### config.mk
export PLATFORM = asap7
export DESIGN_NAME = main_ctrl_fsm
export DESIGN_NICKNAME = d
export VERILOG_FILES = /design/src/rtl/main_ctrl_fsm_pkg.sv /design/src/rtl/main_ctrl_fsm.sv
export SDC_FILE = /design/constraint.sdc
export NUM_CORES = 1
export LEC_CHECK = 0
export ABC_CLOCK_PERIOD_IN_PS = 449
export BUFFER_PORTS_ARGS = -buffer_cell BUFx2_ASAP7_75t_R
export CAP_MARGIN = 20
export CELL_PAD_IN_SITES_DETAIL_PLACEMENT = 0
export CELL_PAD_IN_SITES_GLOBAL_PLACEMENT = 2
export CORE_MARGIN = 0.5
export CORE_UTILIZATION = 32
export CORNER = TC
export DETAILED_ROUTE_END_ITERATION = 10
export PLACE_DENSITY_LB_ADDON = 0.12
export SYNTH_ARGS = -nofsm -noshare
export SYNTH_HDL_FRONTEND = slang
export SYNTH_SLANG_ARGS = --single-unit
export TNS_END_PERCENT = 20
### constraint.sdc
# times in ps, capacitances in fF
create_clock -name clk -period 449 [get_ports clk]
set_clock_uncertainty 20 [all_clocks]
set_input_delay 44.9 -clock clk [delete_from_list [all_inputs] [get_ports clk]]
set_output_delay 44.9 -clock clk [all_outputs]
set_load 5 [all_outputs]
### src/rtl/main_ctrl_fsm_pkg.sv
// Shared definitions for the multicycle main controller and the ALU control
// decoder: opcode constants, the state encoding and the Alu_op codes.
package main_ctrl_fsm_pkg;

    // Instruction opcodes (IR[31:26])
    localparam logic [5:0] OP_RTYPE = 6'b000000;
    localparam logic [5:0] OP_LW    = 6'b100011;
    localparam logic [5:0] OP_SW    = 6'b101011;
    localparam logic [5:0] OP_BEQ   = 6'b000100;
    localparam logic [5:0] OP_J     = 6'b000010;
    localparam logic [5:0] OP_ADDI  = 6'b001000;

    // Alu_op codes interpreted by Alu_ctrl
    localparam logic [1:0] ALU_OP_ADD   = 2'b00;
    localparam logic [1:0] ALU_OP_SUB   = 2'b01;
    localparam logic [1:0] ALU_OP_FUNCT = 2'b10;

    // Controller states, 4-bit encoding
    typedef enum logic [3:0] {
        ST_IDLE      = 4'd0,
        ST_FETCH     = 4'd1,
        ST_DECODE    = 4'd2,
        ST_MEM_ADDR  = 4'd3,
        ST_MEM_READ  = 4'd4,
        ST_MEM_WB    = 4'd5,
        ST_MEM_WRITE = 4'd6,
        ST_EXECUTE   = 4'd7,
        ST_ALU_WB    = 4'd8,
        ST_BRANCH    = 4'd9,
        ST_JUMP      = 4'd10,
        ST_ADDI_EXEC = 4'd11,
        ST_ADDI_WB   = 4'd12,
        ST_HALT      = 4'd13
    } state_t;

endpackage : main_ctrl_fsm_pkg

### src/rtl/main_ctrl_fsm.sv
// Multicycle main controller: Moore decode of the current state, with the
// fetch write strobes and the store completion pulse gated by mem_ready.
module main_ctrl_fsm
    import main_ctrl_fsm_pkg::*;
#(
    parameter bit ILL_HALT = 1'b0
) (
    input  logic       clk,
    input  logic       rst_n,
    input  logic [5:0] opcode,
    input  logic       mem_ready,
    output logic       PC_write,
    output logic       PC_write_cond,
    output logic       IorD,
    output logic       Mem_read,
    output logic       Mem_write,
    output logic       IR_write,
    output logic       Mem_to_reg,
    output logic       Reg_dst,
    output logic       Reg_write,
    output logic       Alu_src_a,
    output logic [1:0] Alu_src_b,
    output logic [1:0] Alu_op,
    output logic [1:0] PC_source,
    output logic       instr_done,
    output logic       illegal
);

    state_t r_state;
    state_t w_next_state;

    // State register; reset returns to IDLE immediately, independent of clk
    always_ff @(posedge clk or negedge rst_n) begin
        if (!rst_n) begin
            r_state <= ST_IDLE;
        end else begin
            r_state <= w_next_state;
        end
    end

    // Next-state selection and output decode; everything defaults to 0
    always_comb begin
        w_next_state  = r_state;
        PC_write      = 1'b0;
        PC_write_cond = 1'b0;
        IorD          = 1'b0;
        Mem_read      = 1'b0;
        Mem_write     = 1'b0;
        IR_write      = 1'b0;
        Mem_to_reg    = 1'b0;
        Reg_dst       = 1'b0;
        Reg_write     = 1'b0;
        Alu_src_a     = 1'b0;
        Alu_src_b     = 2'b00;
        Alu_op        = ALU_OP_ADD;
        PC_source     = 2'b00;
        instr_done    = 1'b0;
        illegal       = 1'b0;

        case (r_state)
            ST_IDLE: begin
                w_next_state = ST_FETCH;
            end
            ST_FETCH: begin
                // PC+4 computed every cycle, but only committed with the IR
                Mem_read  = 1'b1;
                Alu_src_b = 2'b01;
                IR_write  = mem_ready;
                PC_write  = mem_ready;
                if (mem_ready) w_next_state = ST_DECODE;
            end
            ST_DECODE: begin
                // Speculative branch target: PC + (sign-extended imm << 2)
                Alu_src_b = 2'b11;
                case (opcode)
                    OP_RTYPE:     w_next_state = ST_EXECUTE;
                    OP_LW, OP_SW: w_next_state = ST_MEM_ADDR;
                    OP_BEQ:       w_next_state = ST_BRANCH;
                    OP_J:         w_next_state = ST_JUMP;
                    OP_ADDI:      w_next_state = ST_ADDI_EXEC;
                    default: begin
                        illegal      = 1'b1;
                        w_next_state = ILL_HALT ? ST_HALT : ST_FETCH;
                    end
                endcase
            end
            ST_MEM_ADDR: begin
                Alu_src_a    = 1'b1;
                Alu_src_b    = 2'b10;
                w_next_state = (opcode == OP_LW) ? ST_MEM_READ : ST_MEM_WRITE;
            end
            ST_MEM_READ: begin
                Mem_read = 1'b1;
                IorD     = 1'b1;
                if (mem_ready) w_next_state = ST_MEM_WB;
            end
            ST_MEM_WB: begin
                Reg_write    = 1'b1;
                Mem_to_reg   = 1'b1;
                instr_done   = 1'b1;
                w_next_state = ST_FETCH;
            end
            ST_MEM_WRITE: begin
                // The store finishes in the cycle memory accepts it
                Mem_write  = 1'b1;
                IorD       = 1'b1;
                instr_done = mem_ready;
                if (mem_ready) w_next_state = ST_FETCH;
            end
            ST_EXECUTE: begin
                Alu_src_a    = 1'b1;
                Alu_op       = ALU_OP_FUNCT;
                w_next_state = ST_ALU_WB;
            end
            ST_ALU_WB: begin
                Reg_write    = 1'b1;
                Reg_dst      = 1'b1;
                instr_done   = 1'b1;
                w_next_state = ST_FETCH;
            end
            ST_BRANCH: begin
                Alu_src_a     = 1'b1;
                Alu_op        = ALU_OP_SUB;
                PC_write_cond = 1'b1;
                PC_source     = 2'b01;
                instr_done    = 1'b1;
                w_next_state  = ST_FETCH;
            end
            ST_JUMP: begin
                PC_write     = 1'b1;
                PC_source    = 2'b10;
                instr_done   = 1'b1;
                w_next_state = ST_FETCH;
            end
            ST_ADDI_EXEC: begin
                Alu_src_a    = 1'b1;
                Alu_src_b    = 2'b10;
                w_next_state = ST_ADDI_WB;
            end
            ST_ADDI_WB: begin
                Reg_write    = 1'b1;
                instr_done   = 1'b1;
                w_next_state = ST_FETCH;
            end
            ST_HALT: begin
                // Parked until reset
                w_next_state = ST_HALT;
            end
            default: begin
                w_next_state = ST_IDLE;
            end
        endcase
    end

endmodule : main_ctrl_fsm

After elaboration in Yosys (flattened, before gate mapping). Cells that the tools add are included.

Bits of input ports: 9. Bits in read-only memories: 0. Bits in latches: 0. Word-level logic and storage cells: 56. Bits in writable memories: 0. Memories kept: 0. Register bits after elaboration: 4. Output and inout port bits: 18.

Shifts and indexed selects: 0. $add $sub $neg: 0. Eq/ne operators: 21. Div/mod/pow operators: 0. Reductions and logical operators: 12. $mul: 0. Mux-type cells: 22. Bitwise gates (word level): 0. Magnitude comparators: 0.

Operator list (count): 4-bit case mux with 9 select lines (1); 4-bit == test (second input constant) (6); 4-bit case mux with 5 select lines (1); 4-bit by 3-bit == test with 1-bit output (second input constant) (4); 6-bit == test (second input constant) (2); 4-bit 2-to-1 mux (3); 6-bit OR reduction (2); 1-bit 2-to-1 mux (11); 4-bit by 2-bit == test with 1-bit output (second input constant) (2); 2-bit case mux with 2 select lines (2); 2-bit OR reduction (4); 6-bit by 2-bit == test with 1-bit output (second input constant) (1); 6-bit by 3-bit == test with 1-bit output (second input constant) (1); 6-bit by 4-bit == test with 1-bit output (second input constant) (1); 6-bit logical NOT (1); 2-bit != test (second input constant) (3); 2-bit case mux with 3 select lines (1); 5-bit OR reduction (1); 4-bit by 1-bit == test with 1-bit output (second input constant) (1); 4-bit logical NOT (1); 1-bit case mux with 2 select lines (2); 4-bit OR reduction (1); 3-bit AND reduction (1); 3-bit OR reduction (1); 2-bit 2-to-1 mux (1).

Longest topological paths before layout. Gate-level depths: netlist of run 1.

Word-level depth: 4. Gate-level depth with buffers: 5. Depth with buffers taken out: 4.

Worst setup path before layout of run 1. OpenSTA, ideal clock, no wires.

Path kind: register -> output. Start point: register r_state[0]. End point: output port PC_write. Buffers on the path: 0. Stages on the path, launching flop included: 5. Data required time: 384.1 ps. Slack: 168.8 ps. Data arrival time: 215.3 ps. Cells stage by stage: DFFASRHQNx1 INVx1 AND2x2 AND3x1 OR2x2.

Longest elaborated chain between the ends: 2. Elaborated cells on any way between the ends: 3. Classes of those cells: eq/ne: 2; mux: 1.

Ends and longest elaborated chain: start, declared (line main_ctrl_fsm.sv:29) `state_t r_state;`; start signal, assigned (line main_ctrl_fsm.sv:37) `r_state <= w_next_state;`; 4-bit == test / 4-bit by 1-bit == test with 1-bit output (equally long branches) (line main_ctrl_fsm.sv:60) `case (r_state)`; 1-bit case mux with 2 select lines * (line main_ctrl_fsm.sv:60); end, declared (line main_ctrl_fsm.sv:12) `output logic PC_write,`.

Every way passes the cells marked *; elsewhere a longest branch is shown, timed or not.

Worst setup path in the final report of run 1.
Start point: register r_state[1]. End point: output port instr_done.

Longest elaborated chain between the ends: 3. Elaborated cells on any way between the ends: 8. Classes of those cells: eq/ne: 6; mux: 1; reduce/logical: 1.

Ends and longest elaborated chain: 4-bit == test / 4-bit by 3-bit == test with 1-bit output (equally long branches) (line main_ctrl_fsm.sv:60); 5-bit OR reduction (no source line); 1-bit case mux with 2 select lines * (line main_ctrl_fsm.sv:60); end, declared (line main_ctrl_fsm.sv:25) `output logic instr_done,`.

Marked as above.

==> impl_metrics.yaml, run 1 <==
detailed_routing:
  wl_m4_um: 10
  drc: 0
  first_iter_violations: 12
  avgViaCountPerCell: 5.58
  wl_um: 195
  vias: 837
  m2Wirelength_um: 80
  antenna_left: 0
  wl_m3_um: 97
  post_drt_wl_per_cell_um: 1.30
  drt_first_pass_iters: 3
grt:
  grt_pass1_wl_um: 327
  grt_max_degree: 14
  grt_use_total_pct: 5.94
  grt_remaining_overflow: 0
  first_global_vias: 803
floorplan:
  io_pins: 27
  rows: 20
  coreArea_um2: 29.5
  die-area_um2: 42.3
  die_x_um: 6.50
  start_util_pct: 32.9
  die_y_um: 6.50
sta:
  worst_pin_slew_ps: 98.0
  min_period_ps: 352
  max_freq_ghz: 2.84
  finalSetupViolations: 0
  hold_viol: 0
  finalWorstSetupSlack_ps: 96.7
  finalCritPeriodShare_pct: 78.5
  slew_viol_final: 0
  fin_tns_setup_ps: 0
  slew_headroom_pct: 69.4
  rsz0062_at_grt: "no"
  timing.hold.ws_ps: 13.5
power_and_ir_drop:
  leakagePower_nw: 9.83
  peakVddDrop_mv: 5.58
  power.density_mw_per_mm2: 14300
clock_tree:
  cts_tree: "done"
  clk_pin_slew_ps: 9
  clk_latency_ps: 34
  cts_resized: 0
  clockBufferDepth: 2
  root_buffer: "BUFx2"
  cts_setup_buffers: 0
  cts_buffers: 3
  cts.sinks: 4
  htreeDepth: 1
critical_path:
  path_max_fanout: 11
  rrSetupSlack_ps: 166
  ff2ff_path_depth: 4
  path_class: "reg2out"
  cp-start-kind: "flip-flop"
  crit_arrival_ps: 287
  r2r-start: "r_state[1]"
  worstPathRequired_ps: 384
  r2r-end: "r_state[1]"
  endpoint_kind: "output port"
synth:
  netlist_area_um2: 9.70
  synth-seq-cells: 4
  synth_cell_types: 30
  synth_area_leaders: "DFFASRHQNx1 (16%), AND2x2 (9.9%), AND3x1 (7.2%)"
  synth_top_area_share_pct: 15.6
  ys_async_sr_fraction_pct: 100
  synth.largest_area_cell: "DFFASRHQNx1"
  syn_avg_cell_area_um2: 0.117
  ys.flop_type: "DFFASRHQNx1"
  synth-seq-area-share_pct: 15.6
  synth_warnings: 1
  synthCells: 83
cells_and_area:
  largestRegisters: "r_state (4)"
  largest_reg_flops: 4
  layout_common_cells: "BUFx2 (31), AND2x2 (11), AND3x1 (8)"
  fin_nets: 121
  diodes: 0
  syn2layout_area_growth_pct: 29.6
  largest_register: "r_state"
  drive_gt1_share_pct: 57.3
  layout_commonest_cell: "BUFx2"
placement:
  pre_cts_slack_ps: 134
  gp_congestion: 0.501
  port-buffer-count: 26
  hpwl_um: 157
hold_path:
  min_path_type: "in2async"
run:
  drv_cap: 0
status:
  status: "finished, final reports clean"
critical path, cell delays in order (launching register included):
cell and delay (ps):
DFFASRHQNx1 91, INVx1 48, AND2x2 37, AO21x1 21, AO22x1 25, BUFx2 27
where the power goes:
| part | switching [mW] | internal [mW] | total, mW |
|---|---|---|---|
| registers | 0.0113 | 0.0171 | 0.0284 |
| clock network | 0.00404 | 0.00670 | 0.0107 |
| logic | 0.0774 | 0.0635 | 0.141 |
worst max-delay path by stage:
stage	from	endpoint	slack, ps	depth (start not counted)
floorplan	r_state[0]	PC_write	169	4
global placement	r_state[1]	instr_done	137	5
detailed placement	r_state[1]	instr_done	134	5
CTS	r_state[1]	instr_done	96	5
global route	r_state[1]	instr_done	86	5
finish	r_state[1]	instr_done	97	5
cell families after synthesis:
kind of cell    Yosys count  share of synthesized area, %
other cells               1                         0.451
flops                     4                          15.6
fa+ha+maj                 2                          2.71
simple gates             38                          38.2
compound gates           21                          28.6
buf+inv                  15                          11.1
xor+xnor                  2                          3.31
per-layer routing:
layer	part of all wire (%)	track usage, %	up-vias
M3	50	11.5	33
M7	0	0	-
M6	0	0	0
M5	3.1	1.96	0
M1	-	-	341
M4	5.1	1.80	17
M2	41	13.8	446
stage by stage:
stage               area (um^2)  utilization, %  std cells  power [mW]
floorplan                  9.83               -         86       0.149
global placement           12.2            41.4        145       0.171
detailed placement         12.2            41.4        145       0.170
CTS                        12.6            42.7        150       0.182
global route               12.6            42.7        150       0.187
finish                     12.6            42.7        150       0.180
repair_timing:
action                                 in CTS  in global routing
hold buffers                                2                  0
endpoints found under the hold margin       4                  0
setup endpoints to repair                   0                  0
cells in the mapped netlist, types with 2 or more instances:
cell type    number
AND3x1            8
OA21x2            3
NAND2x1           4
DFFASRHQNx1       4
OR3x1             4
AOI211x1          3
BUFx2             3
XOR2x2            2
BUFx3             3
AND2x2           11
BUFx6f            2
MAJx2             2
INVx1             7
AO21x1            3
NOR2x1            4
OA211x2           6
final cells by class:
cell class	instances	area (um^2)
tie cells	4	0.175
repair buffers	29	2.13
well taps	40	1.17
fillers	179	16.9
multi-input cells	63	7.06
inverters	7	0.306
flip-flops and latches	4	1.52
clock buffers	3	0.219
No activity file was read; power rests on OpenSTA's default activity.
==> run 2: changes to the inputs <==
ABC_CLOCK_PERIOD_IN_PS = 330   (was 449)
CORE_UTILIZATION = 30   (was 32)
clock period = 330 ps   (was 449 ps; I/O delays follow)
==> run 2 against run 1 <==
Die area rose by 5.6%. Via count fell by 0.48%. Sequential share of layout area fell by 0.17 points. Setup slack got worse by 81 ps. Hold slack got worse by 12 ps. Combinational power rose by 45%. Critical path type unchanged. Largest power group unchanged.
==> impl_metrics.yaml, run 2 (synthesized netlist as in run 1, its figures left out) <==
status:
  status: "finished, final reports clean"
sta:
  min_period_ps: 315
  finalWorstSetupSlack_ps: 15.3
  worst_pin_slew_ps: 76.7
  finalCritPeriodShare_pct: 95.4
  slew_headroom_pct: 76.0
  max_freq_ghz: 3.18
  fin_tns_setup_ps: 0
  slew_viol_final: 0
  rsz0062_at_grt: "no"
  hold_viol: 0
  finalSetupViolations: 0
detailed_routing:
  avgViaCountPerCell: 5.48
  vias: 833
  antenna_left: 0
  drc: 0
  post_drt_wl_per_cell_um: 1.36
  drt_first_pass_iters: 2
  wl_um: 207
  first_iter_violations: 31
power_and_ir_drop:
  p_seq_share_pct: 12.4
  switching_share_pct: 51.1
  peakVddDrop_mv: 7.62
  clkPwrFrac_pct: 5.8
  power.density_mw_per_mm2: 19600
  pwr-share-comb_pct: 81.8
  p_sw_mw: 0.128
  leakagePower_nw: 10.1
  p_int_mw: 0.122
critical_path:
  crit_end: "Reg_write"
  crit_arrival_ps: 262
  worstPathRequired_ps: 277
  endpoint_kind: "output port"
  ff2ff_path_depth: 4
  cp-start-kind: "flip-flop"
  slowest_delay_ps: 87
  rrSetupSlack_ps: 69
  path_class: "reg2out"
  r2r-start: "r_state[2]"
  path_max_fanout: 9
  r2r-end: "r_state[1]"
  crit_chain: "INVx1 > AND3x1 > AO21x1 > AND2x2 > BUFx2"
  cp_slowest_cell: "DFFASRHQNx1"
  worstSetupStartpoint: "r_state[2]"
clock_tree:
  clockBufferDepth: 2
  clk_latency_ps: 34
  cts_setup_buffers: 0
  root_buffer: "BUFx2"
  cts_resized: 0
  cts_buffers: 3
  clk_pin_slew_ps: 9
  htreeDepth: 1
  cts_tree: "done"
  postCtsHoldBufs: 2
  cts.sinks: 4
floorplan:
  die-area_um2: 44.7
  start_util_pct: 32.0
  rows: 20
  coreArea_um2: 30.3
  io_pins: 27
  die_x_um: 6.68
  die_y_um: 6.68
run:
  drv_cap: 0
placement:
  pre_cts_slack_ps: 53.1
  port-buffer-count: 26
  hpwl_um: 158
  gp_congestion: 0.512
grt:
  grt_pass1_wl_um: 349
  first_global_vias: 831
  grt_use_total_pct: 6.37
  grt_remaining_overflow: 0
  grt_max_degree: 13
cells_and_area:
  drive_gt1_share_pct: 58.0
  syn2layout_area_growth_pct: 31.4
  diodes: 0
  fin_nets: 123
  largest_reg_flops: 4
  largest_register: "r_state"
  largestRegisters: "r_state (4)"
  layout_commonest_cell: "BUFx2"
  layout_common_cells: "BUFx2 (31), AND2x2 (11), AND3x1 (8)"
hold_path:
  min_path_type: "in2async"
[run 2: cell count changes in the layout (fill, tap and decap cells not counted), sizes merged]
cell,previous run,this run
BUF,32,34
[run 2: layer usage]
layer  vias to the layer above  GRT usage [%]  share of wire (%)  routed length, um
M1                         345              -                  -                  -
M2                         433           15.0                 44                 91
M3                          39           12.1                 47                 97
M4                          16           1.85                5.8                 12
M5                           0           2.30                2.9                  6
M6                           0              0                  0                  0
M7                           -              0                  0                  0
[run 2: worst min-delay path by stage]
stage	endpoint	slack, ps
2_1_floorplan	r_state[0]	-8
3_3_place_gp	r_state[1]	8
3_5_place_dp	r_state[1]	8
4_1_cts	r_state[3]	1
5_1_grt	r_state[0]	1
6_report	r_state[2]	2
[run 2: stage by stage]
step	hold WS [ps]	area [um^2]	total power [mW]	cells	util [%]
after detailed placement	7.96	12.4	0.237	147	40.8
after CTS	1.43	12.7	0.253	152	42.0
after global placement	7.97	12.4	0.238	147	40.8
final	1.96	12.7	0.250	152	42.0
after global routing	0.973	12.7	0.262	152	42.0
after floorplan	-8.16	9.83	0.203	86	-
[run 2: power by group through the flow]
stage | sequential, mW | clock [mW] | combinational (mW)
2_1_floorplan | 0.0286 | 0 | 0.174
3_3_place_gp | 0.0312 | 0 | 0.207
3_5_place_dp | 0.0315 | 0 | 0.206
4_1_cts | 0.0313 | 0.0148 | 0.207
5_1_grt | 0.0321 | 0.0163 | 0.214
6_report | 0.0311 | 0.0145 | 0.205
[run 2: final cells by class]
type | count | area, um^2
inverters | 7 | 0.306
well taps | 40 | 1.17
fillers | 179 | 17.6
flip-flops and latches | 4 | 1.52
clock buffers | 3 | 0.219
tie cells | 4 | 0.175
multi-input cells | 63 | 7.06
repair buffers | 31 | 2.30
[run 2: worst max-delay path: cells and delay by family (launching register included)]
kind,cells,cell delay [ps]
AO/OA/AOI/OAI,1,16
buffers and inverters,2,72
AND/OR/NAND/NOR,2,51
flip-flops,1,87
==> run 3: changes to the inputs <==
CORE_UTILIZATION = 29   (was 30)
==> run 3 against run 2 <==
Register-to-register slack lost 2 ps. Non-clock buffer count unchanged. Die area up 3.0%. Combinational power barely moved. Critical path depth is the same. Critical endpoint unchanged. Global-route usage fell by 0.36 points. Clock power is essentially flat. Sequential power is essentially flat. First-iteration DRC count shrank 77%. Cell area increased by 0.46%. Sequential cell count unchanged.
==> impl_metrics.yaml, run 3 (synthesized netlist as in run 1, its figures left out) <==
status:
  status: "finished, final reports clean"
clock_tree:
  cts_setup_buffers: 0
  cts.sinks: 4
  cts_resized: 0
  cts_buffers: 3
  clockBufferDepth: 2
  root_buffer: "BUFx2"
  cts_tree: "done"
  htreeDepth: 1
  clk_pin_slew_ps: 9
  clk_latency_ps: 34
detailed_routing:
  wl_m4_um: 10
  wl_m3_um: 100
  m2Wirelength_um: 88
  post_drt_wl_per_cell_um: 1.32
  drt_first_pass_iters: 3
  wl_um: 203
  first_iter_violations: 7
  avgViaCountPerCell: 5.51
  vias: 848
  antenna_left: 0
  drc: 0
cells_and_area:
  register_area_um2: 1.52
  layout_commonest_cell: "BUFx2"
  drive_gt1_share_pct: 58.0
  multi_input_area_um2: 7.06
  largestRegisters: "r_state (4)"
  layout_common_cells: "BUFx2 (31), AND2x2 (11), AND3x1 (8)"
  fin_cells: 154
  syn2layout_area_growth_pct: 32.0
  largest_reg_flops: 4
  postLayoutCoreUtil_pct: 39.4
  diodes: 0
  largest_register: "r_state"
  fin_nets: 123
  fillerInstances: 203
power_and_ir_drop:
  p_int_mw: 0.122
  clkPwrFrac_pct: 5.8
  switching_share_pct: 51.1
  power.density_mw_per_mm2: 19600
  p_sw_mw: 0.128
  leakagePower_nw: 10.1
  pwr-share-comb_pct: 81.8
  peakVddDrop_mv: 7.71
  p_seq_share_pct: 12.3
hold_path:
  min_path_type: "in2async"
floorplan:
  die_x_um: 6.78
  start_util_pct: 29.9
  rows: 21
  coreArea_um2: 32.5
  die-area_um2: 46.0
  io_pins: 27
  die_y_um: 6.78
sta:
  min_period_ps: 315
  rsz0062_at_grt: "no"
  worst_pin_slew_ps: 76.4
  fin_tns_setup_ps: 0
  slew_headroom_pct: 76.1
  finalSetupViolations: 0
  timing.hold.ws_ps: 1.52
  finalCritPeriodShare_pct: 95.4
  hold_viol: 0
  slew_viol_final: 0
  max_freq_ghz: 3.18
critical_path:
  endpoint_kind: "output port"
  crit_arrival_ps: 262
  path_class: "reg2out"
  cp-start-kind: "flip-flop"
  worstPathRequired_ps: 277
  path_max_fanout: 9
  ff2ff_path_depth: 4
grt:
  grt_remaining_overflow: 0
  first_global_vias: 848
  grt_use_total_pct: 6.01
  grt_pass1_wl_um: 340
  grt_max_degree: 13
placement:
  placed_cells: 149
  gp_congestion: 0.514
  port-buffer-count: 26
  hpwl_um: 158
run:
  drv_cap: 0
## run 3: cell counts in the layout (fill, tap and decap cells not counted)
No cell type changed its count.
## run 3: per-stage QoR
stage          cell area, um^2  setup slack, ps  power (mW)
3_3_place_gp              12.4             56.4       0.239
6_report                  12.8             15.1       0.250
2_1_floorplan             9.83             61.7       0.203
4_1_cts                   12.8             15.1       0.253
3_5_place_dp              12.4             52.8       0.237
5_1_grt                   12.8             6.93       0.262
## run 3: worst max-delay path: stages (launching register included)
cell and delay (ps):
DFFASRHQNx1 87, INVx1 46, AND3x1 33, AO21x1 16, AND2x2 19, BUFx2 26
## run 3: per-layer routing
metal / part of all wire, % / GRT usage (%)
M5: 2.0 / 2.00
M4: 4.9 / 1.35
M2: 43 / 14.8
M7: 0 / 0
M6: 0 / 0
M3: 49 / 11.3
## run 3: path summary, 6_finish.rpt
| kind | from | slack, ps | to |
|---|---|---|---|
| hold reg to reg | r_state[0] | 96 | r_state[0] |
| max in group asynchronous | rst_n | 273 | r_state[2] |
| setup / recovery | r_state[2] | 15 | Reg_write |
| hold / removal | rst_n | 2 | r_state[1] |
| setup reg to reg | r_state[2] | 68 | r_state[1] |
| min in group clk | opcode[3] | 41 | r_state[3] |
## run 3: power by group through the flow
stage                     clock network [mW]  registers, mW  logic (mW)
final                                 0.0146         0.0309       0.205
after global routing                  0.0156         0.0317       0.214
after CTS                             0.0148         0.0310       0.207
after detailed placement                   0         0.0312       0.206
after global placement                     0         0.0308       0.208
after floorplan                            0         0.0286       0.174
## run 3: layout make-up
type                       count  area share, %
multi-input combinational     63           55.1
timing repair buffer          31           18.0
sequential                     4           11.8
tap                           42           9.57
inverter                       7           2.39
clock buffer                   3           1.71
tie                            4           1.37
## run 3: what timing repair did
action | in CTS | in global routing
endpoints found under the hold margin | 4 | 0
endpoints found under the setup margin | 0 | 0
hold buffers | 2 | 0
